### src/rtl/cyborg65r2_i2c_pkg.sv
// Shared types and constants for the CYBORG65R2 I2C master.
// Holds the FSM state enum, register-map limits, quarter/byte encodings.
package cyborg65r2_i2c_pkg;

    typedef enum logic [3:0] {
        ST_IDLE,
        ST_START,
        ST_TX_BYTE,
        ST_GET_ACK,
        ST_RSTART,
        ST_RX_BYTE,
        ST_SEND_NACK,
        ST_STOP,
        ST_DONE
    } state_t;

    localparam logic [4:0] REG_RW_LAST  = 5'd23;
    localparam logic [4:0] REG_RO_FIRST = REG_RW_LAST + 5'd1;

    // Quarter encodings inside one bit slot
    localparam logic [1:0] Q0 = 2'd0;
    localparam logic [1:0] Q1 = 2'd1;
    localparam logic [1:0] Q2 = 2'd2;
    localparam logic [1:0] Q3 = 2'd3;

    // Which byte of the frame is on the wire
    localparam logic [1:0] BY_ADDR_W = 2'd0;
    localparam logic [1:0] BY_REG    = 2'd1;
    localparam logic [1:0] BY_DATA   = 2'd2;
    localparam logic [1:0] BY_ADDR_R = 2'd3;

    localparam logic [6:0] DEFAULT_DEV_ADDR = 7'h52;

    function automatic logic is_ro(input logic [4:0] a);
        return (a >= REG_RO_FIRST);
    endfunction

endpackage

### src/rtl/cyborg65r2_i2c_master_qtick.sv
// Quarter-period timer: counts CLK_DIV cycles per quarter, 4 quarters/slot.
// Ports: i_clk, i_reset, i_run (hold at q0 when low), o_q, o_q_last, o_slot_end.
module cyborg65r2_i2c_qtick
    import cyborg65r2_i2c_pkg::*;
#(
    parameter int CLK_DIV = 25
) (
    input  logic       i_clk,
    input  logic       i_reset,
    input  logic       i_run,
    output logic [1:0] o_q,
    output logic       o_q_last,
    output logic       o_slot_end
);

    localparam int CW = (CLK_DIV > 1) ? $clog2(CLK_DIV) : 1;

    logic [CW-1:0] r_cnt;
    logic [1:0]    r_q;

    assign o_q        = r_q;
    assign o_q_last   = (r_cnt == CW'(CLK_DIV - 1));
    assign o_slot_end = o_q_last && (r_q == Q3);

    always_ff @(posedge i_clk) begin
        if (i_reset || !i_run) begin
            r_cnt <= '0;
            r_q   <= Q0;
        end else if (o_q_last) begin
            r_cnt <= '0;
            r_q   <= r_q + 2'd1;
        end else begin
            r_cnt <= r_cnt + 1'b1;
        end
    end

endmodule

### src/rtl/cyborg65r2_i2c_master.sv
// I2C bus master for single-register write/read of the CYBORG65R2 slave.
// Ports: clk/reset, cmd_* request, rsp_* response, busy, scl_out/sda_out/sda_in.
module cyborg65r2_i2c_master
    import cyborg65r2_i2c_pkg::*;
#(
    parameter int         CLK_DIV  = 25,
    parameter logic [6:0] DEV_ADDR = DEFAULT_DEV_ADDR
) (
    input  logic       clk,
    input  logic       reset,
    input  logic       cmd_valid,
    output logic       cmd_ready,
    input  logic       cmd_rw,
    input  logic [4:0] cmd_reg_addr,
    input  logic [7:0] cmd_wdata,
    output logic       rsp_valid,
    output logic [7:0] rsp_rdata,
    output logic       rsp_err,
    output logic       busy,
    output logic       scl_out,
    output logic       sda_out,
    input  logic       sda_in
);

    state_t     r_state;
    state_t     w_next;
    logic       r_ready;
    logic       r_rw;
    logic [4:0] r_reg;
    logic [7:0] r_wdata;
    logic [7:0] r_shift;
    logic [2:0] r_bit;
    logic [1:0] r_byte;
    logic       r_nack;
    logic       r_err;
    logic [7:0] r_rdata;

    logic       w_run;
    logic [1:0] w_q;
    logic       w_q_last;
    logic       w_slot_end;
    logic       w_sample;
    logic       w_scl_hi;
    logic       w_accept;
    logic       w_scl;
    logic       w_sda;

    assign w_run    = (r_state != ST_IDLE) && (r_state != ST_DONE);
    assign w_sample = w_q_last && (w_q == Q1);
    assign w_scl_hi = (w_q == Q1) || (w_q == Q2);
    assign w_accept = (r_state == ST_IDLE) && cmd_valid && r_ready;

    cyborg65r2_i2c_qtick #(
        .CLK_DIV (CLK_DIV)
    ) u_qtick (
        .i_clk      (clk),
        .i_reset    (reset),
        .i_run      (w_run),
        .o_q        (w_q),
        .o_q_last   (w_q_last),
        .o_slot_end (w_slot_end)
    );

    always_comb begin
        w_next = r_state;
        w_scl  = 1'b1;
        w_sda  = 1'b1;
        unique case (r_state)
            ST_IDLE: begin
                if (w_accept) begin
                    w_next = (!cmd_rw && is_ro(cmd_reg_addr)) ? ST_DONE : ST_START;
                end
            end
            ST_START: begin
                w_scl = (w_q != Q3);
                w_sda = (w_q == Q0) || (w_q == Q1);
                if (w_slot_end) w_next = ST_TX_BYTE;
            end
            ST_RSTART: begin
                w_scl = w_scl_hi;
                w_sda = (w_q == Q0) || (w_q == Q1);
                if (w_slot_end) w_next = ST_TX_BYTE;
            end
            ST_TX_BYTE: begin
                w_scl = w_scl_hi;
                w_sda = r_shift[7];
                if (w_slot_end && r_bit == 3'd0) w_next = ST_GET_ACK;
            end
            ST_GET_ACK: begin
                w_scl = w_scl_hi;
                if (w_slot_end) begin
                    if (r_nack) begin
                        w_next = ST_STOP;
                    end else begin
                        unique case (r_byte)
                            BY_ADDR_W: w_next = ST_TX_BYTE;
                            BY_REG:    w_next = r_rw ? ST_RSTART : ST_TX_BYTE;
                            BY_DATA:   w_next = ST_STOP;
                            BY_ADDR_R: w_next = ST_RX_BYTE;
                            default:   w_next = ST_STOP;
                        endcase
                    end
                end
            end
            ST_RX_BYTE: begin
                w_scl = w_scl_hi;
                if (w_slot_end && r_bit == 3'd0) w_next = ST_SEND_NACK;
            end
            ST_SEND_NACK: begin
                w_scl = w_scl_hi;
                if (w_slot_end) w_next = ST_STOP;
            end
            ST_STOP: begin
                w_scl = (w_q != Q0);
                w_sda = (w_q == Q3);
                if (w_slot_end) w_next = ST_DONE;
            end
            ST_DONE: w_next = ST_IDLE;
            default: w_next = ST_IDLE;
        endcase
    end

    always_ff @(posedge clk) begin
        if (reset) begin
            r_state <= ST_IDLE;
            r_ready <= 1'b0;
            r_rw    <= 1'b0;
            r_reg   <= '0;
            r_wdata <= '0;
            r_shift <= '0;
            r_bit   <= 3'd7;
            r_byte  <= BY_ADDR_W;
            r_nack  <= 1'b0;
            r_err   <= 1'b0;
            r_rdata <= '0;
        end else begin
            r_state <= w_next;
            // Ready is registered so it stays low during reset
            r_ready <= (w_next == ST_IDLE);
            case (r_state)
                ST_IDLE: begin
                    if (w_accept) begin
                        r_rw    <= cmd_rw;
                        r_reg   <= cmd_reg_addr;
                        r_wdata <= cmd_wdata;
                        r_err   <= !cmd_rw && is_ro(cmd_reg_addr);
                        r_nack  <= 1'b0;
                        r_byte  <= BY_ADDR_W;
                        r_shift <= {DEV_ADDR, 1'b0};
                        r_bit   <= 3'd7;
                    end
                end
                ST_TX_BYTE: begin
                    if (w_slot_end) begin
                        r_shift <= {r_shift[6:0], 1'b0};
                        r_bit   <= r_bit - 3'd1;
                    end
                end
                ST_GET_ACK: begin
                    if (w_sample) r_nack <= sda_in;
                    if (w_slot_end) begin
                        r_bit <= 3'd7;
                        if (r_nack) begin
                            r_err <= 1'b1;
                        end else if (r_byte == BY_ADDR_W) begin
                            r_byte  <= BY_REG;
                            r_shift <= {3'b000, r_reg};
                        end else if (r_byte == BY_REG) begin
                            // Read reloads the address byte now; it goes out after RSTART
                            r_byte  <= r_rw ? BY_ADDR_R : BY_DATA;
                            r_shift <= r_rw ? {DEV_ADDR, 1'b1} : r_wdata;
                        end
                    end
                end
                ST_RX_BYTE: begin
                    if (w_sample) r_shift <= {r_shift[6:0], sda_in};
                    if (w_slot_end) r_bit <= r_bit - 3'd1;
                end
                ST_STOP: begin
                    if (w_slot_end && r_rw && !r_err) r_rdata <= r_shift;
                end
                default: ;
            endcase
        end
    end

    assign cmd_ready = r_ready;
    assign busy      = (r_state != ST_IDLE);
    assign rsp_valid = (r_state == ST_DONE);
    assign rsp_err   = (r_state == ST_DONE) && r_err;
    assign rsp_rdata = r_rdata;
    assign scl_out   = w_scl;
    assign sda_out   = w_sda;

endmodule

### config.mk
export PLATFORM = ihp-sg13g2
export DESIGN_NAME = cyborg65r2_i2c_master
export DESIGN_NICKNAME = d
export VERILOG_FILES = /design/src/rtl/cyborg65r2_i2c_pkg.sv /design/src/rtl/cyborg65r2_i2c_master_qtick.sv /design/src/rtl/cyborg65r2_i2c_master.sv
export SDC_FILE = /design/constraint.sdc
export NUM_CORES = 1
export LEC_CHECK = 0
export BUFFER_PORTS_ARGS = -buffer_cell sg13g2_buf_4
export CORE_MARGIN = 25
export CORE_UTILIZATION = 45
export DETAILED_ROUTE_END_ITERATION = 8
export SLEW_MARGIN = 5
export SYNTH_ARGS = -nofsm -noshare
export SYNTH_HDL_FRONTEND = slang
export SYNTH_SLANG_ARGS = --single-unit
### constraint.sdc
create_clock -name clk -period 1.61 [get_ports clk]
set_input_delay 0.0805 -clock clk [delete_from_list [all_inputs] [get_ports clk]]
set_output_delay 0.0805 -clock clk [all_outputs]
set_load 0.01 [all_outputs]
After elaboration in Yosys (flattened, before gate mapping)
Cells that the tools add are included.
{"block": "totals", "reg_bits": 49, "output_inout_bits": 14, "wordCells": 121}
{"block": "classes", "n_addsub": 3, "order_cmp": 1, "n_eq_ne": 26, "n_mux": 41, "reduce_logical": 37}
{"op": "2-to-1 mux 8 bit", "n": 8}
{"op": "2-to-1 mux 4 bit", "n": 9}
{"op": "one-hot mux 8 bit (4 select lines)", "n": 1}
{"op": "one-hot mux 4 bit (7 select lines)", "n": 1}
{"op": "== test 4 x 3 -> 1 bit, second input constant", "n": 4}
{"op": "inequality test 2 bit, second input constant", "n": 8}
{"op": "one-hot mux 4 bit (4 select lines)", "n": 1}
{"op": "2-to-1 mux 3 bit", "n": 4}
{"op": "logical AND 1 bit", "n": 10}
{"op": "2-to-1 mux 2 bit", "n": 5}
{"op": "one-hot mux 3 bit (3 select lines)", "n": 1}
{"op": "== test 2 bit, second input constant", "n": 4}
{"op": "== test 4 x 2 -> 1 bit, second input constant", "n": 2}
{"op": "logical NOT 4 bit", "n": 2}
{"op": "AND reduction 4 bit", "n": 2}
{"op": "nonzero test 4 bit", "n": 2}
{"op": "AND reduction 7 bit", "n": 1}
{"op": "2-to-1 mux 1 bit", "n": 6}
{"op": "one-hot mux 1 bit (3 select lines)", "n": 2}
{"op": "OR reduction 2 bit", "n": 3}
{"op": "adder 5 x 1 -> 5 bit, second input constant", "n": 1}
{"op": "== test 5 bit, second input constant", "n": 1}
{"op": "greater-or-equal comparator 5 bit, second input constant", "n": 1}
{"op": "AND reduction 5 bit", "n": 1}
{"op": "19 further kinds", "n": 28}

Depth between registers and ports, before layout
Gate-level depths: netlist of the first run.
{"block": "logic_depth", "word_depth": 6, "ltp_mapped": 9, "ltp_nobuf": 5}

Modules after synthesis
Synthesis of the first run repeated with hierarchy kept, for this count alone.
{"block": "unflattened", "cells_unflattened": 339, "area_unflattened_um2": 5063.6}
{"module": "cyborg65r2_i2c_master", "n_inst": 1, "cells_each": 302, "area_per_inst_um2": 4395.9, "seq_area_each_um2": 2057.5}
{"module": "cyborg65r2_i2c_qtick", "n_inst": 1, "cells_each": 37, "area_per_inst_um2": 667.7, "seq_area_each_um2": 342.9}

Least setup slack after synthesis of the first run
Ideal clock, no wire load.
{"block": "synth_timing", "path_type": "reg-to-reg", "startpoint": "register u_qtick.r_cnt[0]", "endpoint": "register r_shift[0]", "setup_ns": 0.129, "arrival_time_ns": 1.120, "required_ns": 1.481, "setup_slack_ns": 0.361, "path_stages_with_launch": 9, "n_path_buf": 3, "synth_period_minus_slack_ns": 1.249, "cell_sequence": "dfrbpq_1 -> nand2b_1 -> or4_1 -> buf_2 -> a221oi_1 -> buf_2 -> buf_8 -> and3_1 -> nor3_2"}
{"block": "synth_between", "elab_chain_cells": 4, "word_cells_on_any_way": 7}
{"element": "from (decl)", "line": "cyborg65r2_i2c_master_qtick.sv:18", "rtl": "logic [CW-1:0] r_cnt;"}
{"element": "from (signal assigned)", "line": "cyborg65r2_i2c_master_qtick.sv:33", "rtl": "r_cnt <= r_cnt + 1'b1;"}
{"element": "== test 5 bit (*)", "line": "cyborg65r2_i2c_master_qtick.sv:22", "rtl": "assign o_q_last = (r_cnt == CW'(CLK_DIV - 1));"}
{"element": "logical AND 1 bit, on equally long branches", "line": "cyborg65r2_i2c_master.sv:49, cyborg65r2_i2c_master_qtick.sv:23"}
{"element": "inequality test 2 bit (no line)"}
{"element": "AND reduction 7 bit (no line) (*)"}
{"element": "to (signal assigned)", "line": "cyborg65r2_i2c_master.sv:149", "rtl": "r_shift <= {DEV_ADDR, 1'b0};"}
{"element": "to (signal assigned)", "line": "cyborg65r2_i2c_master.sv:155", "rtl": "r_shift <= {r_shift[6:0], 1'b0};"}
{"element": "to (signal assigned)", "line": "cyborg65r2_i2c_master.sv:167", "rtl": "r_shift <= {3'b000, r_reg};"}
{"element": "to (decl)", "line": "cyborg65r2_i2c_master.sv:31", "rtl": "logic [7:0] r_shift;"}
Every way passes the cells marked *; elsewhere a longest branch is shown, timed or not.
A chain may end at the register's enable or synchronous reset.

Worst setup path after layout of the first run
{"block": "layout_timing", "startpoint": "register u_qtick.r_q[1] (netlist: u_qtick.o_q[1])", "endpoint": "register r_ready (netlist: cmd_ready)"}
{"block": "layout_between", "elab_chain_cells": 6, "word_cells_on_any_way": 11}
{"element": "from (decl)", "line": "cyborg65r2_i2c_master_qtick.sv:19", "rtl": "logic [1:0] r_q;"}
{"element": "from (signal assigned)", "line": "cyborg65r2_i2c_master_qtick.sv:31", "rtl": "r_q <= r_q + 2'd1;"}
{"element": "== test 2 bit (*)", "line": "cyborg65r2_i2c_master_qtick.sv:23", "rtl": "assign o_slot_end = o_q_last && (r_q == Q3);"}
{"element": "logical AND 1 bit (*)", "line": "cyborg65r2_i2c_master_qtick.sv:23"}
{"element": "logical AND 1 bit", "line": "cyborg65r2_i2c_master.sv:87, cyborg65r2_i2c_master.sv:107"}
{"element": "2-to-1 mux 4 bit, on equally long branches", "line": "cyborg65r2_i2c_master.sv:87, cyborg65r2_i2c_master.sv:107"}
{"element": "one-hot mux 4 bit (7 select lines) (*)", "line": "cyborg65r2_i2c_master.sv:68", "rtl": "unique case (r_state)"}
{"element": "logical NOT 4 bit (*)", "line": "cyborg65r2_i2c_master.sv:139", "rtl": "r_ready <= (w_next == ST_IDLE);"}
{"element": "to (signal assigned)", "line": "cyborg65r2_i2c_master.sv:139"}
{"element": "to (decl)", "line": "cyborg65r2_i2c_master.sv:27", "rtl": "logic r_ready;"}
Marks and branches as above.

==> out/qor.txt, run 1 <==
outcome -> finished clean
max-slew violations -> 0
fill count -> 641
CTS Buf Count -> 9
total grt overflow -> 0
Critical Path End Type -> register
Vias/cell -> 5.50
Initial Utilization -> 0.463
Peak supply drop -> 4890 uV
TNS Setup -> 0 ps
pre-CTS WS -> 75.3 ps
Yosys reg bits -> 49
routed wire length -> 9480 microns
Reg2Reg Depth -> 6
Global Route Usage Sum -> 0.0553
Root Buffer Master -> buf_4
Final Setup Violations -> 0
sequential share of the synthesized area -> 0.458
Tmin final -> 1460 ps
Core ar. -> 11300 sq um
Mean Syn Cell Area -> 15.3 sq um
Total Die Area -> 24900 sq um
Clock Skew -> 7.23 ps
post-CTS sizing -> 0
top achievable clock speed -> 684 MHz
share of layout cells above drive strength 1 -> 0.123
hold path depth -> 3
first-pass GRT wire length -> 15400 microns
# nets final -> 475
top-count cell post-synth -> dfrbpq_1
Pre-Repair DR Iteration Count -> 6
number of global-route vias before repair -> 2580
post-synth top area cell -> dfrbpq_1
Die X -> 158 microns
PwrDens -> 375 nW/um^2
worst endpoint data arrival time -> 1580 ps
number of max-cap violations -> 0
slew margin rel. -> 0.889
insertion delay to the later sink of the worst-skew pair -> 240 ps
Hold Path Class -> in2reg
Reg area -> 2400 sq um
worst setup margin -> 148 ps
worst slew pin tran -> 278 ps
Fin. Hold Viols -> 0
synthesized area -> 5240 sq um
Detailed Route Iter0 Violations -> 100
Multi-input gate area -> 2510 sq um
number of diodes -> 0
GP Congestion -> 0.533
IO buf count -> 31
crit path kind -> reg2reg
CTS max path bufs -> 2
Cells after DPL -> 432
pin count of the biggest net entering global routing -> 9
CTS Sinks -> 49
Finished Cell Area -> 6440 sq um
H-tree Lvls -> 3
DP HPWL -> 7540 microns
Cell Area, Placed -> 6050 sq um
synth-to-layout area growth -> 22.8%
worst hold margin -> 15.3 ps
Primary FF master, synth -> dfrbpq_1
Vias -> 2539
final period utilization -> 0.908
top post-synthesis cells by count -> dfrbpq_1, nand2_1, a21oi_1
detailed-route wire length per cell -> 20.5 microns
CP cell instances -> nand2_2 > nor4_2 > buf_1 > o21ai_1 > nor4_1 > and4_1
Post-Syn Instances -> 343
Rows -> 28
max-fanout violation count -> 0
Ports -> 32
die height -> 158 microns
TAP cells -> 0
Startpoint Class -> register
Worst EP required -> 1730 ps
Yosys cell types -> 35
clock transition at the registers of the reported paths -> 50 ps
Pleak -> 333 nW
CP max stage cell -> nor4_2
initial antenna violation count -> 0
top post-synthesis cells by area -> dfrbpq_1, a21oi_1, nand2_1
share of the synthesized area in the top cell type -> 0.458
RSZ-0062 raised after global routing -> no
highest cell delay on the worst timing path -> 290 ps
YS warnings -> 1
ANT nets after route -> 0
DRC violations left -> 0
Max Fanout on Critical Path -> 6
non-filler cells, final -> 462
CTS tree -> built
## report_power, final
group | total (W) | internal [W] | switching, W
clock | 0.000502 | 0.000219 | 0.000283
combinational | 0.000206 | 0.000100 | 0.000106
sequential | 0.00171 | 0.00168 | 0.0000211
total | 0.00241 | 0.00200 | 0.000410
## per-layer routing
layer | up-vias | wire [microns] | track usage
Metal1 | 1391 | - | -
Metal2 | 1088 | 4870 | 0.136
Metal3 | 60 | 4350 | 0.0901
Metal4 | 0 | 258 | 0
Metal5 | - | 0 | 0
## cell usage in the layout (no fill, tap or decap)
master         count
a21o_1             1
a21oi_1           33
a21oi_2            1
a221oi_1           4
a22oi_1            5
and2_1            17
and3_1             3
and4_1             7
buf_1             28
buf_2              4
buf_4             40
dfrbpq_1          49
dlygate4sd3_1     13
inv_1             26
mux2_1            10
nand2_1           39
nand2_2            1
nand2b_1           6
nand3_1            8
nand3b_1           2
nand4_1            8
nor2_1            30
nor2b_1            8
nor2b_2            2
nor3_1            14
nor3_2             7
nor4_1             4
nor4_2             2
o21ai_1           18
or2_1             15
or3_1              1
or4_1              1
tiehi             49
xnor2_1            2
xor2_1             4
## per-stage QoR
| stage | total power [W] | util |
|---|---|---|
| 2_1_floorplan | 0.00185 | - |
| 3_3_place_gp | 0.00191 | 0.534 |
| 3_5_place_dp | 0.00191 | 0.534 |
| 4_1_cts | 0.00243 | 0.559 |
| 5_1_grt | 0.00251 | 0.568 |
| 6_report | 0.00241 | 0.568 |
## kinds of logic after synthesis
group | after synthesis | synth area share
compound gates | 62 | 0.115
mux | 10 | 0.0346
xor+xnor | 6 | 0.0166
simple gates | 175 | 0.312
flops | 49 | 0.458
other cells | 1 | 0.00138
buf+inv | 40 | 0.0627
## timing repair
item | in CTS | in global routing
hold buffers | 7 | 6
hold endpoints to repair | 8 | 6
endpoints found under the setup margin | 0 | 4
setup buffers | 0 | 1
## worst paths after layout
kind / startpoint / end / slack, ps
setup / recovery: u_qtick.o_q[1] / cmd_ready / 150
setup reg to reg: u_qtick.o_q[1] / cmd_ready / 150
hold / removal: cmd_wdata[1] / r_wdata[1] / 20
hold reg to reg: r_wdata[2] / r_wdata[2] / 310
## area by class of cell
type | count | area share
Clock buffer | 9 | 0.0203
Clock inverter | 7 | 0.00592
Inverter | 19 | 0.0161
Multi-Input combinational cell | 253 | 0.389
Sequential cell | 49 | 0.373
Tie cell | 49 | 0.0553
Timing Repair Buffer | 76 | 0.140
## worst max-delay path, delay by kind of cell, from the launching register on
| family | cells | cell delay, ps |
|---|---|---|
| and+or+nand+nor | 4 | 820 |
| DFF | 1 | 260 |
| buffers and inverters | 1 | 190 |
| AOI/OAI and AO/OA | 1 | 80 |
Power figures use the tool's default switching activity.
==> inputs of run 2 (changes only) <==
--- a/config.mk
+++ b/config.mk
@@ -5,10 +5,12 @@
 export SDC_FILE = /design/constraint.sdc
 export NUM_CORES = 1
 export LEC_CHECK = 0
+export ABC_AREA = 1
 export BUFFER_PORTS_ARGS = -buffer_cell sg13g2_buf_4
 export CORE_MARGIN = 25
 export CORE_UTILIZATION = 45
 export DETAILED_ROUTE_END_ITERATION = 8
+export PLACE_DENSITY = 0.65
 export SLEW_MARGIN = 5
 export SYNTH_ARGS = -nofsm -noshare
 export SYNTH_HDL_FRONTEND = slang
==> run 2 against run 1 <==
Compared with the run above: total power fell by 0.57%; final cell count down 0.87%; sequential share of layout area is 2.8 points higher; clock-buffer cell count is the same; critical path type unchanged; largest cell class is now sequential cells; largest power group unchanged; highest routed layer unchanged.
==> out/qor.txt, run 2 <==
crit path kind -> reg2reg
Root Buffer Master -> buf_4
worst r2r src -> r_state[2]
ANT nets after route -> 0 (unchanged)
Peak supply drop -> 4320 uV (-12%)
RSZ-0062 raised after global routing -> no
R2R Path End -> r_shift[1]
wire length on Metal3 -> 4110 microns (-5.6%)
Hold Path Origin -> cmd_reg_addr[3]
most frequent cells in the layout -> inv_1, dfrbpq_1, tiehi, nand2_1, nor2_1
Primary FF master, synth -> dfrbpq_1
top-count cell post-synth -> dfrbpq_1
pre-CTS WS -> 191 ps (+116 ps)
TAP cells -> 0 (unchanged)
share of the synthesized area in the top cell type -> 0.484 (+0.0263)
Rows -> 27 (-3.6%)
Metal2 WL -> 4650 microns (-4.6%)
Reg area -> 2400 sq um (unchanged)
initial antenna violation count -> 0 (unchanged)
Initial Utilization -> 0.466 (+0.00361)
Critical Path End Type -> register
CTS tree -> built
GP Congestion -> 0.495 (-7.3%)
number of global-route vias before repair -> 2406 (-6.7%)
CTS max path bufs -> 2 (unchanged)
worst slew pin tran -> 302 ps (+24.8 ps)
Mean Syn Cell Area -> 14.2 sq um (-7.3%)
Final Setup Violations -> 0 (unchanged)
WHS Endpoint -> r_reg[3]
hold path depth -> 3 (unchanged)
clock transition at the registers of the reported paths -> 50 ps (about the same)
max-slew violations -> 0 (unchanged)
routed wire length -> 9100 microns (-4.0%)
Clock Skew -> 5.56 ps (-1.66 ps)
Detailed Route Iter0 Violations -> 142 (+42%)
sequential share of the synthesized area -> 0.484 (+0.0263)
Total Die Area -> 24000 sq um (-3.7%)
max layer used -> Metal4
top post-synthesis cells by area -> dfrbpq_1, nand2_1, a21oi_1
IO buf count -> 31 (unchanged)
DP HPWL -> 7240 microns (-4.1%)
non-filler cells, final -> 458 (-0.87%)
Startpoint Class -> register
Ports -> 32 (unchanged)
worst endpoint data arrival time -> 1510 ps (-70 ps)
r2r setup slk -> 210 ps (+60 ps)
Vias/cell -> 5.27 (-4.1%)
CTS Buf Count -> 9 (unchanged)
Cells after DPL -> 437 (+1.2%)
Finished Cell Area -> 5990 sq um (-6.9%)
Tmin final -> 1400 ps (-59.6 ps)
Hold Path Class -> in2reg
CTS Sinks -> 49 (unchanged)
top achievable clock speed -> 713 MHz (+4.2%)
total grt overflow -> 0 (unchanged)
YS warnings -> 1 (unchanged)
Reg2Reg Depth -> 10 (+4)
fill count -> 625 (-2.5%)
Multi-input gate area -> 2160 sq um (-14%)
wire length on Metal4 -> 346 microns (+34%)
synth-to-layout area growth -> 20.9%
Global Route Usage Sum -> 0.0534 (-0.00194)
Worst EP required -> 1720 ps (about the same)
TNS Setup -> 0 ps (unchanged)
Vias -> 2413 (-5.0%)
H-tree Lvls -> 3 (unchanged)
Post-Syn Instances -> 350 (+2.0%)
detailed-route wire length per cell -> 19.9 microns (-3.1%)
Cell Area, Placed -> 5780 sq um (-4.4%)
top post-synthesis cells by count -> dfrbpq_1, nand2_1, inv_1
Fin. Hold Viols -> 0 (unchanged)
Yosys reg bits -> 49 (unchanged)
Pleak -> 312 nW (-6.4%)
synthesized area -> 4960 sq um (-5.4%)
max-fanout violation count -> 0 (unchanged)
outcome -> finished clean
PwrDens -> 401 nW/um^2 (+6.8%)
Core ar. -> 10600 sq um (-6.2%)
Final Core Density -> 0.564 (-0.00432)
number of diodes -> 0 (unchanged)
final period utilization -> 0.871 (-0.0370)
most common cell after layout, fill and taps aside -> inv_1
DRC violations left -> 0 (unchanged)
# nets final -> 471 (-0.84%)
first-pass GRT wire length -> 14500 microns (-5.7%)
die height -> 155 microns (-1.9%)
slew margin rel. -> 0.879 (-0.00990)
share of layout cells above drive strength 1 -> 0.155 (+0.0316)
number of max-cap violations -> 0 (unchanged)
pin count of the biggest net entering global routing -> 9 (unchanged)
Die X -> 155 microns (-1.9%)
Max Fanout on Critical Path -> 8 (+2)
insertion delay to the later sink of the worst-skew pair -> 230 ps (about the same)
post-synth top area cell -> dfrbpq_1
Yosys cell types -> 27 (-23%)
worst setup margin -> 208 ps (+59.6 ps)
Pre-Repair DR Iteration Count -> 4 (-2)
-- run 2: changes by cell type after synthesis, moves of 7 or more --
cell	delta
and2_1	-15
and4_1	-7
buf_1	-7
inv_1	+26
mux2_1	-10
nand2_1	+9
nand3_1	+18
nand4_1	-7
nor2_1	+13
nor2_2	+7
o21ai_1	+13
or2_1	-15
-- run 2: kinds of logic (layout without fill, tap and decap cells) --
logic type / Yosys count / in the layout / share of synthesized area
AND/OR/NAND/NOR: 167 / 167 / 0.293
flip-flops: 49 / 49 / 0.484
AO/OA/AOI/OAI: 74 / 74 / 0.141
other: 1 / 49 / 0.00146
XOR/XNOR: 1 / 1 / 0.00293
buffers and inverters: 58 / 118 / 0.0776
-- run 2: cell type report --
cell class,count,area share
clock buffers,9,0.0218
tie cells,49,0.0593
flip-flops and latches,49,0.401
multi-input cells,242,0.361
repair buffers,53,0.103
inverters,49,0.0475
clock inverters,7,0.00636
-- run 2: worst max-delay path, cell delays in order, from the launching register on --
cell      delay [ps]
dfrbpq_1         250
inv_4             50
nor2_2           110
nand2_1          200
nand2_2          150
nor2_2            70
nor2_2            60
nand2_2           80
buf_1            150
nor2_1           100
nor3_2            50
-- run 2: report_power, final --
part	total [W]	internal, W	switching, W
Clock	0.000496	0.000219	0.000276
Combinational	0.000178	0.0000688	0.000109
Sequential	0.00173	0.00170	0.0000244
Total	0.00240	0.00199	0.000410
-- run 2: routing by layer --
layer | track usage | vias to the layer above
Metal4 | 0.00114 | 0
Metal5 | 0 | -
Metal1 | - | 1343
Metal2 | 0.131 | 1006
Metal3 | 0.0865 | 64
-- run 2: worst max-delay path by stage --
stage,start,endpoint,slack (ps)
floorplan,r_state[2],rsp_rdata[6],470
global placement,r_state[2],rsp_rdata[2],230
detailed placement,r_state[2],rsp_rdata[2],190
CTS,r_state[1],rsp_rdata[2],160
global route,r_state[1],rsp_rdata[5],70
finish,r_state[2],r_shift[1],210
-- run 2: timing repair --
action	CTS	global route
resized for setup	0	0
setup buffers	0	4
endpoints found under the setup margin	0	1
endpoints found under the hold margin	2	0
hold buffers	1	0
-- run 2: per-stage QoR --
step	hold slack, ps	power (W)
2_1_floorplan	137	0.00186
3_3_place_gp	258	0.00192
3_5_place_dp	258	0.00192
4_1_cts	19.5	0.00242
5_1_grt	14.9	0.00250
6_report	30.1	0.00240
==> inputs of run 3 (changes only) <==
--- a/config.mk
+++ b/config.mk
@@ -7,6 +7,7 @@
 export LEC_CHECK = 0
 export ABC_AREA = 1
 export BUFFER_PORTS_ARGS = -buffer_cell sg13g2_buf_4
+export CORE_ASPECT_RATIO = 1.75
 export CORE_MARGIN = 25
 export CORE_UTILIZATION = 45
 export DETAILED_ROUTE_END_ITERATION = 8
==> run 3 against run 2 <==
Compared with the run above: core utilization down 0.84 points; non-clock buffer count down 5; clock-buffer cell count stayed put; die area rose by 1.7%; cell area fell by 0.73%; largest power group unchanged.
==> out/qor.txt, run 3 (synthesis results as in run 2) <==
number of global-route vias before repair -> 2403 (-0.12%)
Vias/cell -> 5.39 (+2.2%)
Detailed Route Iter0 Violations -> 161 (+13%)
Hold Path Origin -> cmd_reg_addr[4]
worst r2r src -> r_state[3]
R2R Path End -> r_shift[1]
Pleak -> 313 nW (+0.51%)
Initial Utilization -> 0.463 (-0.00355)
initial antenna violation count -> 0 (unchanged)
DP HPWL -> 7760 microns (+7.2%)
Ports -> 32 (unchanged)
hold path depth -> 3 (unchanged)
Critical Path End Type -> register
GP Congestion -> 0.479 (-3.1%)
CTS Sinks -> 49 (unchanged)
highest cell delay on the worst timing path -> 240 ps (about the same)
Clock Skew -> 11.5 ps (+5.95 ps)
ANT nets after route -> 0 (unchanged)
slew margin rel. -> 0.876 (-0.00291)
Global Route Usage Sum -> 0.0576 (+0.00416)
Total Die Area -> 24400 sq um (+1.7%)
top achievable clock speed -> 725 MHz (+1.7%)
CP cell instances -> nor2_2 > nand2_2 > buf_1 > nand2_2 > nor2_2 > nor2_2 > nand2_2 > buf_1 > nor2_1 > nor3_2
r2r setup slk -> 230 ps (+20 ps)
number of diodes -> 0 (unchanged)
Hold Buf Count CTS -> 0 (-1)
Metal2 WL -> 5830 microns (+25%)
pin count of the biggest net entering global routing -> 9 (unchanged)
max-fanout violation count -> 0 (unchanged)
total grt overflow -> 0 (unchanged)
Worst EP required -> 1730 ps (about the same)
# nets final -> 466 (-1.1%)
Pre-Repair DR Iteration Count -> 4 (unchanged)
outcome -> finished clean
WHS Endpoint -> r_reg[4]
CP max stage cell -> dfrbpq_1
clock transition at the registers of the reported paths -> 50 ps (about the same)
Fin. Hold Viols -> 0 (unchanged)
Rows -> 36 (+33%)
CTS max path bufs -> 2 (unchanged)
Reg2Reg Depth -> 10 (unchanged)
detailed-route wire length per cell -> 20.9 microns (+5.2%)
IO buf count -> 31 (unchanged)
Core ar. -> 10700 sq um (+0.77%)
DRC violations left -> 0 (unchanged)
Startpoint Class -> register
RSZ-0062 raised after global routing -> no
Hold Path Class -> in2reg
Vias -> 2440 (+1.1%)
H-tree Lvls -> 3 (unchanged)
first-pass GRT wire length -> 15300 microns (+5.7%)
wire length on Metal4 -> 284 microns (-18%)
CTS tree -> built
final period utilization -> 0.856 (-0.0145)
number of max-cap violations -> 0 (unchanged)
insertion delay to the later sink of the worst-skew pair -> 240 ps (about the same)
Crit path max-delay family -> simple AND/OR/NAND/NOR gates
postcts setup bufs -> 0 (unchanged)
Multi-input gate area -> 2160 sq um (unchanged)
fill count -> 649 (+3.8%)
share of layout cells above drive strength 1 -> 0.159 (+0.00392)
synth-to-layout area growth -> 20.0%
Die X -> 129 microns (-17%)
routed wire length -> 9470 microns (+4.0%)
most common cell after layout, fill and taps aside -> inv_1
CTS Buf Count -> 9 (unchanged)
PwrDens -> 404 nW/um^2 (+0.89%)
Buf/Inv on CP -> 2 (unchanged)
Max Fanout on Critical Path -> 8 (unchanged)
Overall Power -> 0.00240 W (+0.16%)
crit path kind -> reg2reg
Reg area -> 2400 sq um (unchanged)
die height -> 189 microns (+22%)
Finished Cell Area -> 5950 sq um (-0.73%)
worst endpoint data arrival time -> 1500 ps (about the same)
Final Setup Violations -> 0 (unchanged)
TAP cells -> 0 (unchanged)
worst slew pin tran -> 310 ps (+7.30 ps)
wire length on Metal3 -> 3330 microns (-19%)
Tmin final -> 1380 ps (-23.3 ps)
Root Buffer Master -> buf_4
TNS Setup -> 0 ps (unchanged)
Cell Area, Placed -> 5780 sq um (about the same)
max-slew violations -> 0 (unchanged)
Peak supply drop -> 3720 uV (-14%)
most frequent cells in the layout -> inv_1, dfrbpq_1, tiehi, nand2_1, nor2_1
post-CTS sizing -> 0 (unchanged)
run 3: cell count changes in the layout (fill, tap and decap cells not counted):
cell	previous run	this run
buf_1	21	16
buf_2	0	1
dlygate4sd3_1	1	0
run 3: layer usage:
metal | global-route usage | vias up | share of wire
Metal5 | 0 | - | 0.0030
Metal4 | 0 | 3 | 0.030
Metal3 | 0.0730 | 53 | 0.35
Metal2 | 0.166 | 1055 | 0.62
Metal1 | - | 1329 | -
run 3: area by class of cell:
type                       count  share of cell area
multi-input combinational    242               0.364
inverter                      49              0.0479
tie                           49              0.0598
clock buffer                   9              0.0220
sequential                    49               0.403
timing repair buffer          48              0.0967
clock inverter                 7             0.00640
run 3: report_power, final:
group,internal [W],switching (W),total (W)
logic,0.0000671,0.000109,0.000176
registers,0.00170,0.0000249,0.00173
clock network,0.000219,0.000282,0.000501
total,0.00199,0.000416,0.00240
run 3: metrics by stage:
| stage | setup WS [ps] | util | std cells | hold slack (ps) |
|---|---|---|---|---|
| 2_1_floorplan | 473 | - | 398 | 137 |
| 3_3_place_gp | 255 | 0.540 | 437 | 269 |
| 3_5_place_dp | 251 | 0.540 | 437 | 269 |
| 4_1_cts | 231 | 0.555 | 453 | 6.54 |
| 5_1_grt | 55.9 | 0.555 | 453 | 4.91 |
| 6_report | 231 | 0.555 | 453 | 29.0 |
run 3: worst max path at each step:
stage,from,to,slack (ps),depth (start not counted)
final,r_state[3],r_shift[1],230,10
after global routing,r_state[3],r_wdata[4],60,7
after CTS,r_state[2],rsp_rdata[1],230,9
after detailed placement,r_state[2],rsp_rdata[1],250,9
after global placement,r_state[3],r_wdata[6],260,7
after floorplan,r_state[2],rsp_rdata[6],470,9
run 3: worst min-delay path: stages:
cell and delay [ps]:
buf_4 60, inv_1 40, a21oi_1 60
